==> config.mk <==
export PLATFORM = ihp-sg13g2
export DESIGN_NAME = counter_sweep_ctrl
export DESIGN_NICKNAME = d
export VERILOG_FILES = /design/src/rtl/counter_sweep_ctrl.sv
export SDC_FILE = /design/constraint.sdc
export NUM_CORES = 1
export LEC_CHECK = 0
export BUFFER_PORTS_ARGS = -buffer_cell sg13g2_buf_2
export CAP_MARGIN = 20
export CORE_AREA = 24 24 110 113
export DETAILED_ROUTE_END_ITERATION = 8
export DIE_AREA = 0 0 134 137
export HOLD_SLACK_MARGIN = 0.1
export SLEW_MARGIN = 20
export SYNTH_ARGS = -nofsm -noshare
export SYNTH_HDL_FRONTEND = slang
export SYNTH_SLANG_ARGS = --single-unit
==> constraint.sdc <==
create_clock -name clk -period 3.8 [get_ports clk]
set_input_delay 0.95 -clock clk [delete_from_list [all_inputs] [get_ports clk]]
set_output_delay 0.95 -clock clk [all_outputs]
set_load 0.1 [all_outputs]
==> src/rtl/counter_sweep_ctrl.sv <==
// rtl/counter_sweep_ctrl.sv - triangle-sweep sequencer around an up/down counter
//
// Purpose: on an accepted start, drives count from lo up to hi, back down to lo,
//          and so on for a programmed number of monotonic legs.
// Ports:
//   clk, reset        clock; synchronous active-high reset
//   start             sweep request, sampled only while idle
//   lo, hi, legs      sweep configuration, latched on an accepted start
//   pause             freezes an active sweep while high
//   count             registered counter value
//   up_down           direction of the next step (1 = up)
//   busy              sweep in progress
//   done              one-cycle pulse after the final step
//   err               one-cycle pulse on a rejected start (lo >= hi or legs == 0)
module counter_sweep_ctrl #(
    parameter int WIDTH = 4,
    parameter int LEG_W = 4
) (
    input  logic             clk,
    input  logic             reset,
    input  logic             start,
    input  logic [WIDTH-1:0] lo,
    input  logic [WIDTH-1:0] hi,
    input  logic [LEG_W-1:0] legs,
    input  logic             pause,
    output logic [WIDTH-1:0] count,
    output logic             up_down,
    output logic             busy,
    output logic             done,
    output logic             err
);

    typedef enum logic [1:0] {
        IDLE = 2'd0,
        UP   = 2'd1,
        DOWN = 2'd2,
        DONE = 2'd3
    } state_t;

    state_t           state, state_n;
    logic [WIDTH-1:0] count_n;
    logic [WIDTH-1:0] lo_q, lo_n;
    logic [WIDTH-1:0] hi_q, hi_n;
    logic [LEG_W-1:0] legs_left, legs_n;
    logic             up_down_n;
    logic             busy_n;
    logic             done_n;
    logic             err_n;

    always_ff @(posedge clk) begin
        if (reset) begin
            state     <= IDLE;
            count     <= '0;
            up_down   <= 1'b1;
            busy      <= 1'b0;
            done      <= 1'b0;
            err       <= 1'b0;
            lo_q      <= '0;
            hi_q      <= '0;
            legs_left <= '0;
        end else begin
            state     <= state_n;
            count     <= count_n;
            up_down   <= up_down_n;
            busy      <= busy_n;
            done      <= done_n;
            err       <= err_n;
            lo_q      <= lo_n;
            hi_q      <= hi_n;
            legs_left <= legs_n;
        end
    end

    always_comb begin
        state_n   = state;
        count_n   = count;
        up_down_n = up_down;
        busy_n    = busy;
        done_n    = 1'b0;
        err_n     = 1'b0;
        lo_n      = lo_q;
        hi_n      = hi_q;
        legs_n    = legs_left;

        case (state)
            IDLE: begin
                if (start) begin
                    if ((lo < hi) && (legs != '0)) begin
                        lo_n      = lo;
                        hi_n      = hi;
                        legs_n    = legs;
                        count_n   = lo;
                        up_down_n = 1'b1;
                        busy_n    = 1'b1;
                        state_n   = UP;
                    end else begin
                        err_n = 1'b1;
                    end
                end
            end

            UP: begin
                if (!pause) begin
                    count_n = count + WIDTH'(1);
                    // Ending the leg one step early keeps count inside
                    // [lo_q, hi_q] even when hi_q is the all-ones value.
                    if (count == hi_q - WIDTH'(1)) begin
                        legs_n = legs_left - LEG_W'(1);
                        if (legs_left == LEG_W'(1)) begin
                            state_n = DONE;
                            busy_n  = 1'b0;
                            done_n  = 1'b1;
                        end else begin
                            state_n   = DOWN;
                            up_down_n = 1'b0;
                        end
                    end
                end
            end

            DOWN: begin
                if (!pause) begin
                    count_n = count - WIDTH'(1);
                    if (count == lo_q + WIDTH'(1)) begin
                        legs_n = legs_left - LEG_W'(1);
                        if (legs_left == LEG_W'(1)) begin
                            state_n = DONE;
                            busy_n  = 1'b0;
                            done_n  = 1'b1;
                        end else begin
                            state_n   = UP;
                            up_down_n = 1'b1;
                        end
                    end
                end
            end

            DONE: begin
                state_n = IDLE;
            end

            default: begin
                state_n = IDLE;
            end
        endcase
    end

endmodule

==> results_dict.tcl, run 1 <==
set metrics [dict create \
    status "finished, final reports clean" \
    power-per-cell-area_mw_per_mm2 254.9 \
    routed_wirelength_um 6056 \
    synth-simple-area-share 0.3136 \
    rsz_0062_raised_after_global_routing "no" \
    final-max-slew-violation-count 0 \
    cts_post_setup_buffers_inserted 0 \
    tritoncts_num_sinks 22 \
    synth_cells 219 \
    crit_start "lo[1]" \
    synth-xor-area-share 0.03283 \
    hold_path_class "flop to flop" \
    track_usage 0.04617 \
    wire_length_of_the_first_global_routing_pass_um 9799 \
    r2r.worst_path.cells 8 \
    grt_max_degree 9 \
    critical-path-slowest-cell "sg13g2_o21ai_1" \
    fmaxAchievable_mhz 466.9 \
    vias 1589 \
    die_h_um 137 \
    irDropWorstVdd_mv 1.720 \
    setup.worst_path.end "count[0]$_SDFFE_PP0P_" \
    critical-path-max-stage-delay_ns 0.26 \
    critical_path.max_fanout 8 \
    synth.lib_cells_used.distinct 34 \
    worstHoldPathCells 2 \
    setup_viol 0 \
    critical_path.cell_chain "buf_2 > inv_2 > a221oi_1 > a221oi_1 > o21ai_1 > buf_1 > mux2_1 > a21oi_1" \
    yosys_warnings 1 \
    rd_place_congestion 0.4803 \
    report.power.total_uw 887.6 \
    root_buffer_cell "sg13g2_buf_4" \
    avgSynthCellArea_um2 14.13 \
    critical_path.endpoint_type "flop" \
    num_rows 22 \
    setup-tns-final_ns 0 \
    clockBufferDepth 2 \
    tritoncts_buffer_count 5 \
    metal3WireLength_um 2779 \
    initial_core_utilization 0.4332 \
    buffer_ports.inserted 23 \
    routed-wl-metal4_um 133 \
    cts-resized-gates 0 \
    finClkSkew_ns 0.003407 \
    r2r-end "legs_left[2]$_SDFFE_PP0P_" \
    max_slew_margin 0.8451 \
    combinational_family_with_the_most_area_after_synthesis "simple AND/OR/NAND/NOR gates" \
    fp.coreArea_mm2 0.007145 \
    timing_worst_setup_path_type "primary input to flop" \
    drv_fanout 0 \
    synth.largest_area_cell "sg13g2_dfrbpq_1" \
    synth-compound-area-share 0.1781 \
    r2r-start "count[1]$_SDFFE_PP0P_" \
    grt_overflow 0 \
    ff2ff_setup_slack_ns 2.25 \
    cts_hold_buf 0 \
    final_net_count 289 \
    synth_mux_area_frac 0.04103 \
    htree_num_levels 2 \
    routed_wire_length_per_instance_um 22.18 \
    share_of_the_core_filled_with_cells 0.4873 \
    initial_antenna_violation_count 0 \
    clk_transition_reported_paths_ns 0.05 \
    synth.cell_area_mm2 0.003095 \
    dieWidth_um 134 \
    num_antenna_cells 0 \
    leakagePower_uw 0.2389 \
    max_cap_viol_count 0 \
    detail_route.wirelength.metal2_um 3120 \
    p_r_area_growth_vs_syn_pct 12.49 \
    cp-start-kind "primary input" \
    clock_tree_from_tritoncts "done" \
    final_antenna_net_count 0 \
    drt-initial-drc-count 77 \
    design.die.area_mm2 0.01836 \
    dr.pass1.iters 4 \
    insertion_delay_ns 0.19 \
    post-route-min-period_ns 2.142 \
    worst_slew_pin_slew_ns 0.3885 \
    routed_via_density 5.821 \
    synth_seq_area_share 0.3482 \
    grt_pass1_vias 1660 \
    n_tap_cell 0 \
    place_hpwl_um 4786 \
    fraction_of_layout_cells_with_a_size_suffix_above_1 0.1355 \
    cp_data_required_time_ns 3.87 \
    boundaryPins 24 \
    yosysTopAreaCellShare 0.3482 \
    cp_common_cell "sg13g2_a221oi_1" \
    worst-endpoint-arrival_ns 2.21 \
    number_of_endpoints_with_negative_hold_slack_in_the_final_report 0 \
    synth_top_cells_by_area "sg13g2_dfrbpq_1 (35%), sg13g2_a21oi_1 (6.7%), sg13g2_nand2_1 (4.7%)" \
    timing.final.crit_share 0.5636 \
    drc 0 \
    synth.ff_latch_count 22 \
]
-- how the worst min path moves through the flow --
stage / start / to / slack, ns
2_1_floorplan: hi_q[3]$_SDFFE_PP0P_ / hi_q[3]$_SDFFE_PP0P_ / 0.29
3_3_place_gp: hi_q[3]$_SDFFE_PP0P_ / hi_q[3]$_SDFFE_PP0P_ / 0.30
3_5_place_dp: hi_q[3]$_SDFFE_PP0P_ / hi_q[3]$_SDFFE_PP0P_ / 0.30
4_1_cts: hi_q[3]$_SDFFE_PP0P_ / hi_q[3]$_SDFFE_PP0P_ / 0.31
5_1_grt: lo_q[3]$_SDFFE_PP0P_ / lo_q[3]$_SDFFE_PP0P_ / 0.33
6_report: hi_q[3]$_SDFFE_PP0P_ / hi_q[3]$_SDFFE_PP0P_ / 0.31
-- worst max-delay path, delay by kind of cell --
family	cells	cell delay, ns
AOI/OAI and AO/OA	4	0.72
buffers and inverters	3	0.33
muxes	1	0.20
-- state kept, by name, indices dropped and copies added, names as in the netlist --
register   count
busy           1
count          4
done           1
err            1
hi_q           4
legs_left      4
lo_q           4
state          2
up_down        1
-- cells by family after synthesis --
family	count (synthesis)
AND/OR/NAND/NOR	101
AO/OA/AOI/OAI	54
buffers and inverters	27
flip-flops	22
XOR/XNOR	7
multiplexers	7
other	1
-- cell usage after synthesis, drive strengths merged --
master	n
xor2	6
nand3	10
nand4	1
nor3	3
or3	3
and2	3
buf	17
a21oi	26
o21ai	15
or2	5
mux2	7
a221oi	4
or4	5
tiehi	1
a21o	4
nor4	9
nor2	11
nor2b	13
nand2	20
and3	1
xnor2	1
nand3b	2
dfrbpq	22
inv	10
nand2b	15
a22oi	5
-- power by group --
group	total, uW	switching, uW	internal (uW)
registers	395	23.8	371
clock network	104	54.1	50.1
logic	388	240	148
total	888	318	569
-- metal layers --
metal	share of wire	vias to the layer above	global-route usage
Metal3	0.46	23	0.07754
Metal1	-	864	-
Metal2	0.52	700	0.1101
Metal5	0.0040	-	0
Metal4	0.022	2	0
-- cell usage in the layout (no fill, tap or decap), types with 4 or more instances in the layout --
| cell | synthesis | final |
|---|---|---|
| sg13g2_buf_1 | 9 | 20 |
| sg13g2_nor4_1 | 6 | 6 |
| sg13g2_dfrbpq_1 | 22 | 22 |
| sg13g2_xor2_1 | 6 | 6 |
| sg13g2_or4_1 | 5 | 5 |
| sg13g2_inv_1 | 9 | 11 |
| sg13g2_o21ai_1 | 15 | 15 |
| sg13g2_tiehi | 1 | 22 |
| sg13g2_buf_4 | 4 | 5 |
| sg13g2_or2_1 | 5 | 5 |
| sg13g2_a21o_1 | 4 | 4 |
| sg13g2_nand2b_1 | 15 | 15 |
| sg13g2_a221oi_1 | 4 | 4 |
| sg13g2_a22oi_1 | 5 | 5 |
| sg13g2_nand2_1 | 20 | 20 |
| sg13g2_nand3_1 | 10 | 10 |
| sg13g2_buf_2 | 1 | 23 |
| sg13g2_mux2_1 | 7 | 7 |
| sg13g2_nor2b_1 | 12 | 12 |
| sg13g2_nor2_1 | 11 | 11 |
| sg13g2_a21oi_1 | 23 | 23 |
-- through the flow --
stage | setup WS, ns | hold WS (ns) | instances | area, um^2
CTS | 1.666 | 0.3150 | 273 | 3482
detailed placement | 1.464 | 0.3027 | 266 | 3398
floorplan | 1.909 | 0.2856 | 240 | 3248
finish | 1.658 | 0.3125 | 273 | 3482
global route | 1.529 | 0.3336 | 273 | 3482
global placement | 1.530 | 0.2966 | 266 | 3398
-- layout make-up --
type	instances	area [um^2]
Sequential cell	22	1078
Tie cell	22	159.7
Clock inverter	2	10.89
Clock buffer	5	72.58
Fill cell	449	3663
Inverter	10	56.25
Timing Repair Buffer	43	353.8
Multi-Input combinational cell	169	1751
Power figures use the tool's default switching activity.
==> run 2, diff against run 1 <==
clock period = 2.2 ns   (was 3.8 ns; I/O delays follow)
==> results_dict.tcl, run 2 (synthesized netlist as in run 1, its figures left out) <==
set metrics [dict create \
    timing.final.crit_share 0.7493 \
    root_buffer_cell "sg13g2_buf_4" \
    wire_length_of_the_first_global_routing_pass_um 9669 \
    drt-initial-drc-count 76 \
    mostFrequentLayoutCells "sg13g2_a21oi_1 (23), sg13g2_buf_2 (23), sg13g2_dfrbpq_1 (22), sg13g2_tiehi (22)" \
    htree_num_levels 2 \
    tritoncts_buffer_count 5 \
    part_of_the_power_in_combinational_logic 0.432 \
    routed-wl-metal4_um 93 \
    layout.cell_area.non_filler_mm2 0.003482 \
    hold_path_class "flop to flop" \
    setup_viol 0 \
    leakagePower_uw 0.2412 \
    share_clk_of_total_power 0.118 \
    share_of_the_core_filled_with_cells 0.4873 \
    routed_wire_length_per_instance_um 21.95 \
    num_rows 22 \
    drv_fanout 0 \
    final_antenna_net_count 0 \
    rd_place_congestion 0.4787 \
    setup-tns-final_ns 0 \
    metal3WireLength_um 2688 \
    max_cap_viol_count 0 \
    cts-resized-gates 0 \
    n_tap_cell 0 \
    ff2ff_setup_slack_ns 0.70 \
    r2r.worst_path.cells 7 \
    drc 0 \
    fmaxAchievable_mhz 606.7 \
    worstHoldStart "hi_q[3]$_SDFFE_PP0P_" \
    layoutNonFillerInstCount 273 \
    clockBufferDepth 2 \
    buffer_ports.inserted 23 \
    cp_common_cell "sg13g2_a221oi_1" \
    finClkSkew_ns 0.007541 \
    number_of_endpoints_with_negative_hold_slack_in_the_final_report 0 \
    cp_data_required_time_ns 2.27 \
    vias 1575 \
    critical_path.max_fanout 7 \
    boundaryPins 24 \
    cts_post_setup_buffers_inserted 0 \
    num_antenna_cells 0 \
    initial_core_utilization 0.4332 \
    design.die.area_mm2 0.01836 \
    rsz_0062_raised_after_global_routing "no" \
    power_switching_uw 548.9 \
    routed_via_density 5.769 \
    fraction_of_layout_cells_with_a_size_suffix_above_1 0.1355 \
    worst_slew_pin_slew_ns 0.3730 \
    irDropWorstVdd_mv 2.836 \
    timing_worst_setup_path_type "primary input to flop" \
    critical_path.cell_chain "buf_2 > inv_1 > a221oi_1 > a221oi_1 > o21ai_1 > buf_1 > mux2_1 > a21oi_1" \
    critical_path.endpoint_type "flop" \
    place_inst 266 \
    tritoncts_num_sinks 22 \
    insertion_delay_ns 0.20 \
    cts_hold_buf 0 \
    detail_route.wirelength.metal2_um 3209 \
    cp-start-kind "primary input" \
    fillCellCount 443 \
    worst-endpoint-arrival_ns 1.72 \
    p_sw_frac 0.3583 \
    critical-path-slowest-cell "sg13g2_o21ai_1" \
    critical-path-max-stage-delay_ns 0.28 \
    track_usage 0.04628 \
    initial_antenna_violation_count 0 \
    place_hpwl_um 4816 \
    ff_latch_area_mm2 0.001078 \
    dieWidth_um 134 \
    clk_transition_reported_paths_ns 0.05 \
    routed_wirelength_um 5992 \
    multi_input_area_mm2 0.001751 \
    p_seq_frac 0.450 \
    dr.pass1.iters 4 \
    die_h_um 137 \
    final_net_count 289 \
    r2r-end "busy$_SDFFE_PP0P_" \
    status "finished, final reports clean" \
    grt_pass1_vias 1590 \
    hold_path_end "hi_q[3]$_SDFFE_PP0P_" \
    power-per-cell-area_mw_per_mm2 439.9 \
    worstHoldPathCells 2 \
    post-route-min-period_ns 1.648 \
    final-max-slew-violation-count 0 \
    grt_overflow 0 \
    p_r_area_growth_vs_syn_pct 12.49 \
    clock_tree_from_tritoncts "done" \
    dpl-instance-area_mm2 0.003398 \
    r2r-start "count[3]$_SDFFE_PP0P_" \
    max_slew_margin 0.8512 \
    fp.coreArea_mm2 0.007145 \
    grt_max_degree 9 \
    internal_power_contribution_uw 982.6 \
]
run 2: cell counts in the layout (fill, tap and decap cells not counted):
No cell type changed its count.
run 2: power by group through the flow:
stage / combinational (uW) / clock [uW] / sequential, uW
2_1_floorplan: 492 / 0 / 766
3_3_place_gp: 654 / 0 / 697
3_5_place_dp: 655 / 0 / 699
4_1_cts: 660 / 186 / 691
5_1_grt: 728 / 200 / 700
6_report: 662 / 180 / 690
run 2: how the worst max path moves through the flow:
| stage | start | endpoint | slack [ns] | cells past startpoint |
|---|---|---|---|---|
| floorplan | count[3]$_SDFFE_PP0P_ | busy$_SDFFE_PP0P_ | 0.63 | 7 |
| global placement | lo[1] | count[0]$_SDFFE_PP0P_ | 0.38 | 8 |
| detailed placement | lo[1] | count[0]$_SDFFE_PP0P_ | 0.36 | 8 |
| CTS | lo[1] | count[0]$_SDFFE_PP0P_ | 0.56 | 8 |
| global route | lo[2] | count[0]$_SDFFE_PP0P_ | 0.42 | 8 |
| finish | lo[2] | count[0]$_SDFFE_PP0P_ | 0.55 | 8 |
run 2: critical path: cells and delay by family:
family / cells / cell delay, ns
buffers and inverters: 3 / 0.34
multiplexers: 1 / 0.19
AO/OA/AOI/OAI: 4 / 0.64
run 2: area by class of cell:
class,instances,share of cell area
Clock buffer,5,0.02084
Clock inverter,2,0.003127
Inverter,10,0.01615
Multi-Input combinational cell,169,0.5029
Sequential cell,22,0.3095
Tie cell,22,0.04586
Timing Repair Buffer,43,0.1016
run 2: stage by stage:
stage	hold slack (ns)	power (uW)	worst slack [ns]
after floorplan	0.2856	1258	0.6300
after global placement	0.2962	1350	0.3821
after detailed placement	0.3020	1354	0.3648
after CTS	0.3150	1537	0.5596
after global routing	0.3418	1628	0.4229
final	0.3135	1532	0.5516
run 2: per-layer routing:
metal,GRT usage,share of wire
Metal5,0,0
Metal4,0,0.016
Metal3,0.07345,0.45
Metal2,0.1157,0.54
==> run 3, diff against run 2 <==
clock period = 1.6 ns   (was 2.2 ns; I/O delays follow)
==> results_dict.tcl, run 3 (synthesized netlist as in run 1, its figures left out) <==
set metrics [dict create \
    power_switching_uw 754.7 \
    buffer_ports.inserted 23 \
    layoutNonFillerInstCount 277 \
    grt_pass1_vias 1657 \
    share_of_the_core_filled_with_cells 0.4919 \
    routed_wirelength_um 6024 \
    setup_viol 0 \
    status "finished, final reports clean" \
    dr.max_layer_used "Metal4" \
    post-route-min-period_ns 1.434 \
    worst-endpoint-arrival_ns 1.51 \
    critical_path.max_fanout 8 \
    timing.final.crit_share 0.8964 \
    mostFrequentLayoutCells "sg13g2_buf_2 (25), sg13g2_a21oi_1 (23), sg13g2_dfrbpq_1 (22), sg13g2_tiehi (22), sg13g2_buf_1 (22)" \
    fraction_of_layout_cells_with_a_size_suffix_above_1 0.1408 \
    cts_post_setup_buffers_inserted 0 \
    initial_core_utilization 0.4332 \
    clock_tree_from_tritoncts "done" \
    clk_transition_reported_paths_ns 0.05 \
    grt_max_degree 9 \
    final_antenna_net_count 0 \
    cp-start-kind "primary input" \
    leakagePower_uw 0.2339 \
    setup-tns-final_ns 0 \
    track_usage 0.04725 \
    timing_worst_setup_path_type "primary input to flop" \
    r2r-start "count[3]$_SDFFE_PP0P_" \
    share_clk_of_total_power 0.115 \
    design.die.area_mm2 0.01836 \
    drt-initial-drc-count 133 \
    num_antenna_cells 0 \
    worst_slew_pin_slew_ns 0.3770 \
    p_seq_frac 0.450 \
    tritoncts_buffer_count 5 \
    boundaryPins 24 \
    detail_route.wirelength.metal2_um 3058 \
    metal3WireLength_um 2770 \
    die_h_um 137 \
    rd_place_congestion 0.4787 \
    drv_fanout 0 \
    cts_hold_buf 0 \
    fp.coreArea_mm2 0.007145 \
    dr.pass1.iters 4 \
    timing.hold.ws_ns 0.3147 \
    number_of_endpoints_with_negative_hold_slack_in_the_final_report 0 \
    final_net_count 293 \
    hold_path_class "flop to flop" \
    routed_wire_length_per_instance_um 21.75 \
    p_sw_frac 0.3555 \
    finClkSkew_ns 0.004755 \
    cts-resized-gates 0 \
    root_buffer_cell "sg13g2_buf_4" \
    n_tap_cell 0 \
    max_slew_margin 0.8496 \
    rsz_0062_raised_after_global_routing "no" \
    dieWidth_um 134 \
    p_r_area_growth_vs_syn_pct 13.54 \
    insertion_delay_ns 0.19 \
    vias 1615 \
    power-per-cell-area_mw_per_mm2 604.1 \
    drc 0 \
    routed_via_density 5.830 \
    grt_overflow 0 \
    worstHoldStart "lo_q[3]$_SDFFE_PP0P_" \
    fin_ws_ns 0.1657 \
    routed-wl-metal4_um 194 \
    crit_start "lo[1]" \
    internal_power_contribution_uw 1368 \
    cp_data_required_time_ns 1.67 \
    part_of_the_power_in_combinational_logic 0.435 \
    final-max-slew-violation-count 0 \
    tritoncts_num_sinks 22 \
    clockBufferDepth 2 \
    place_inst 270 \
    critical_path.endpoint_type "flop" \
    worstHoldPathCells 2 \
    place_hpwl_um 4850 \
    place_ws_ns -0.002997 \
    mostFrequentLayoutCell "sg13g2_buf_2" \
    num_rows 22 \
    initial_antenna_violation_count 0 \
    fmaxAchievable_mhz 697.2 \
    irDropWorstVdd_mv 3.775 \
    r2r.worst_path.cells 7 \
    htree_num_levels 2 \
    fillCellCount 454 \
    wire_length_of_the_first_global_routing_pass_um 9936 \
    max_cap_viol_count 0 \
]
[run 3: per-layer routing]
layer,up-vias,global-route usage
Metal5,-,0
Metal3,26,0.07773
Metal2,717,0.1120
Metal1,872,-
Metal4,0,0.002684
[run 3: path summary, 6_finish.rpt]
check / to / slack, ns
setup / recovery: up_down$_SDFFE_PP1P_ / 0.17
hold / removal: lo_q[3]$_SDFFE_PP0P_ / 0.31
setup reg to reg: legs_left[0]$_SDFFE_PP0P_ / 0.22
hold reg to reg: lo_q[3]$_SDFFE_PP0P_ / 0.31
[run 3: worst max-delay path: stages]
cell,delay (ns)
sg13g2_buf_2,0.07
sg13g2_inv_2,0.04
sg13g2_a221oi_1,0.19
sg13g2_a221oi_1,0.15
sg13g2_o21ai_1,0.21
sg13g2_buf_1,0.22
sg13g2_or4_1,0.13
sg13g2_and3_1,0.10
[run 3: power by group through the flow]
stage	clock, uW	combinational (uW)	sequential, uW
2_1_floorplan	0	677	1050
3_3_place_gp	0	911	965
3_5_place_dp	0	915	966
4_1_cts	258	919	955
5_1_grt	284	1010	969
6_report	245	922	956
[run 3: through the flow]
stage / power, uW / area (um^2)
finish: 2123 / 3514
global route: 2263 / 3514
CTS: 2133 / 3514
detailed placement: 1881 / 3431
global placement: 1876 / 3431
floorplan: 1730 / 3248
[run 3: cell type report]
class | count | area (um^2) | share of cell area
clock buffer | 5 | 72.58 | 0.02065
clock inverter | 2 | 10.89 | 0.003098
inverter | 10 | 56.25 | 0.01600
multi-input combinational | 169 | 1751 | 0.4982
sequential | 22 | 1078 | 0.3067
tie | 22 | 159.7 | 0.04543
timing repair buffer | 47 | 386.5 | 0.1100
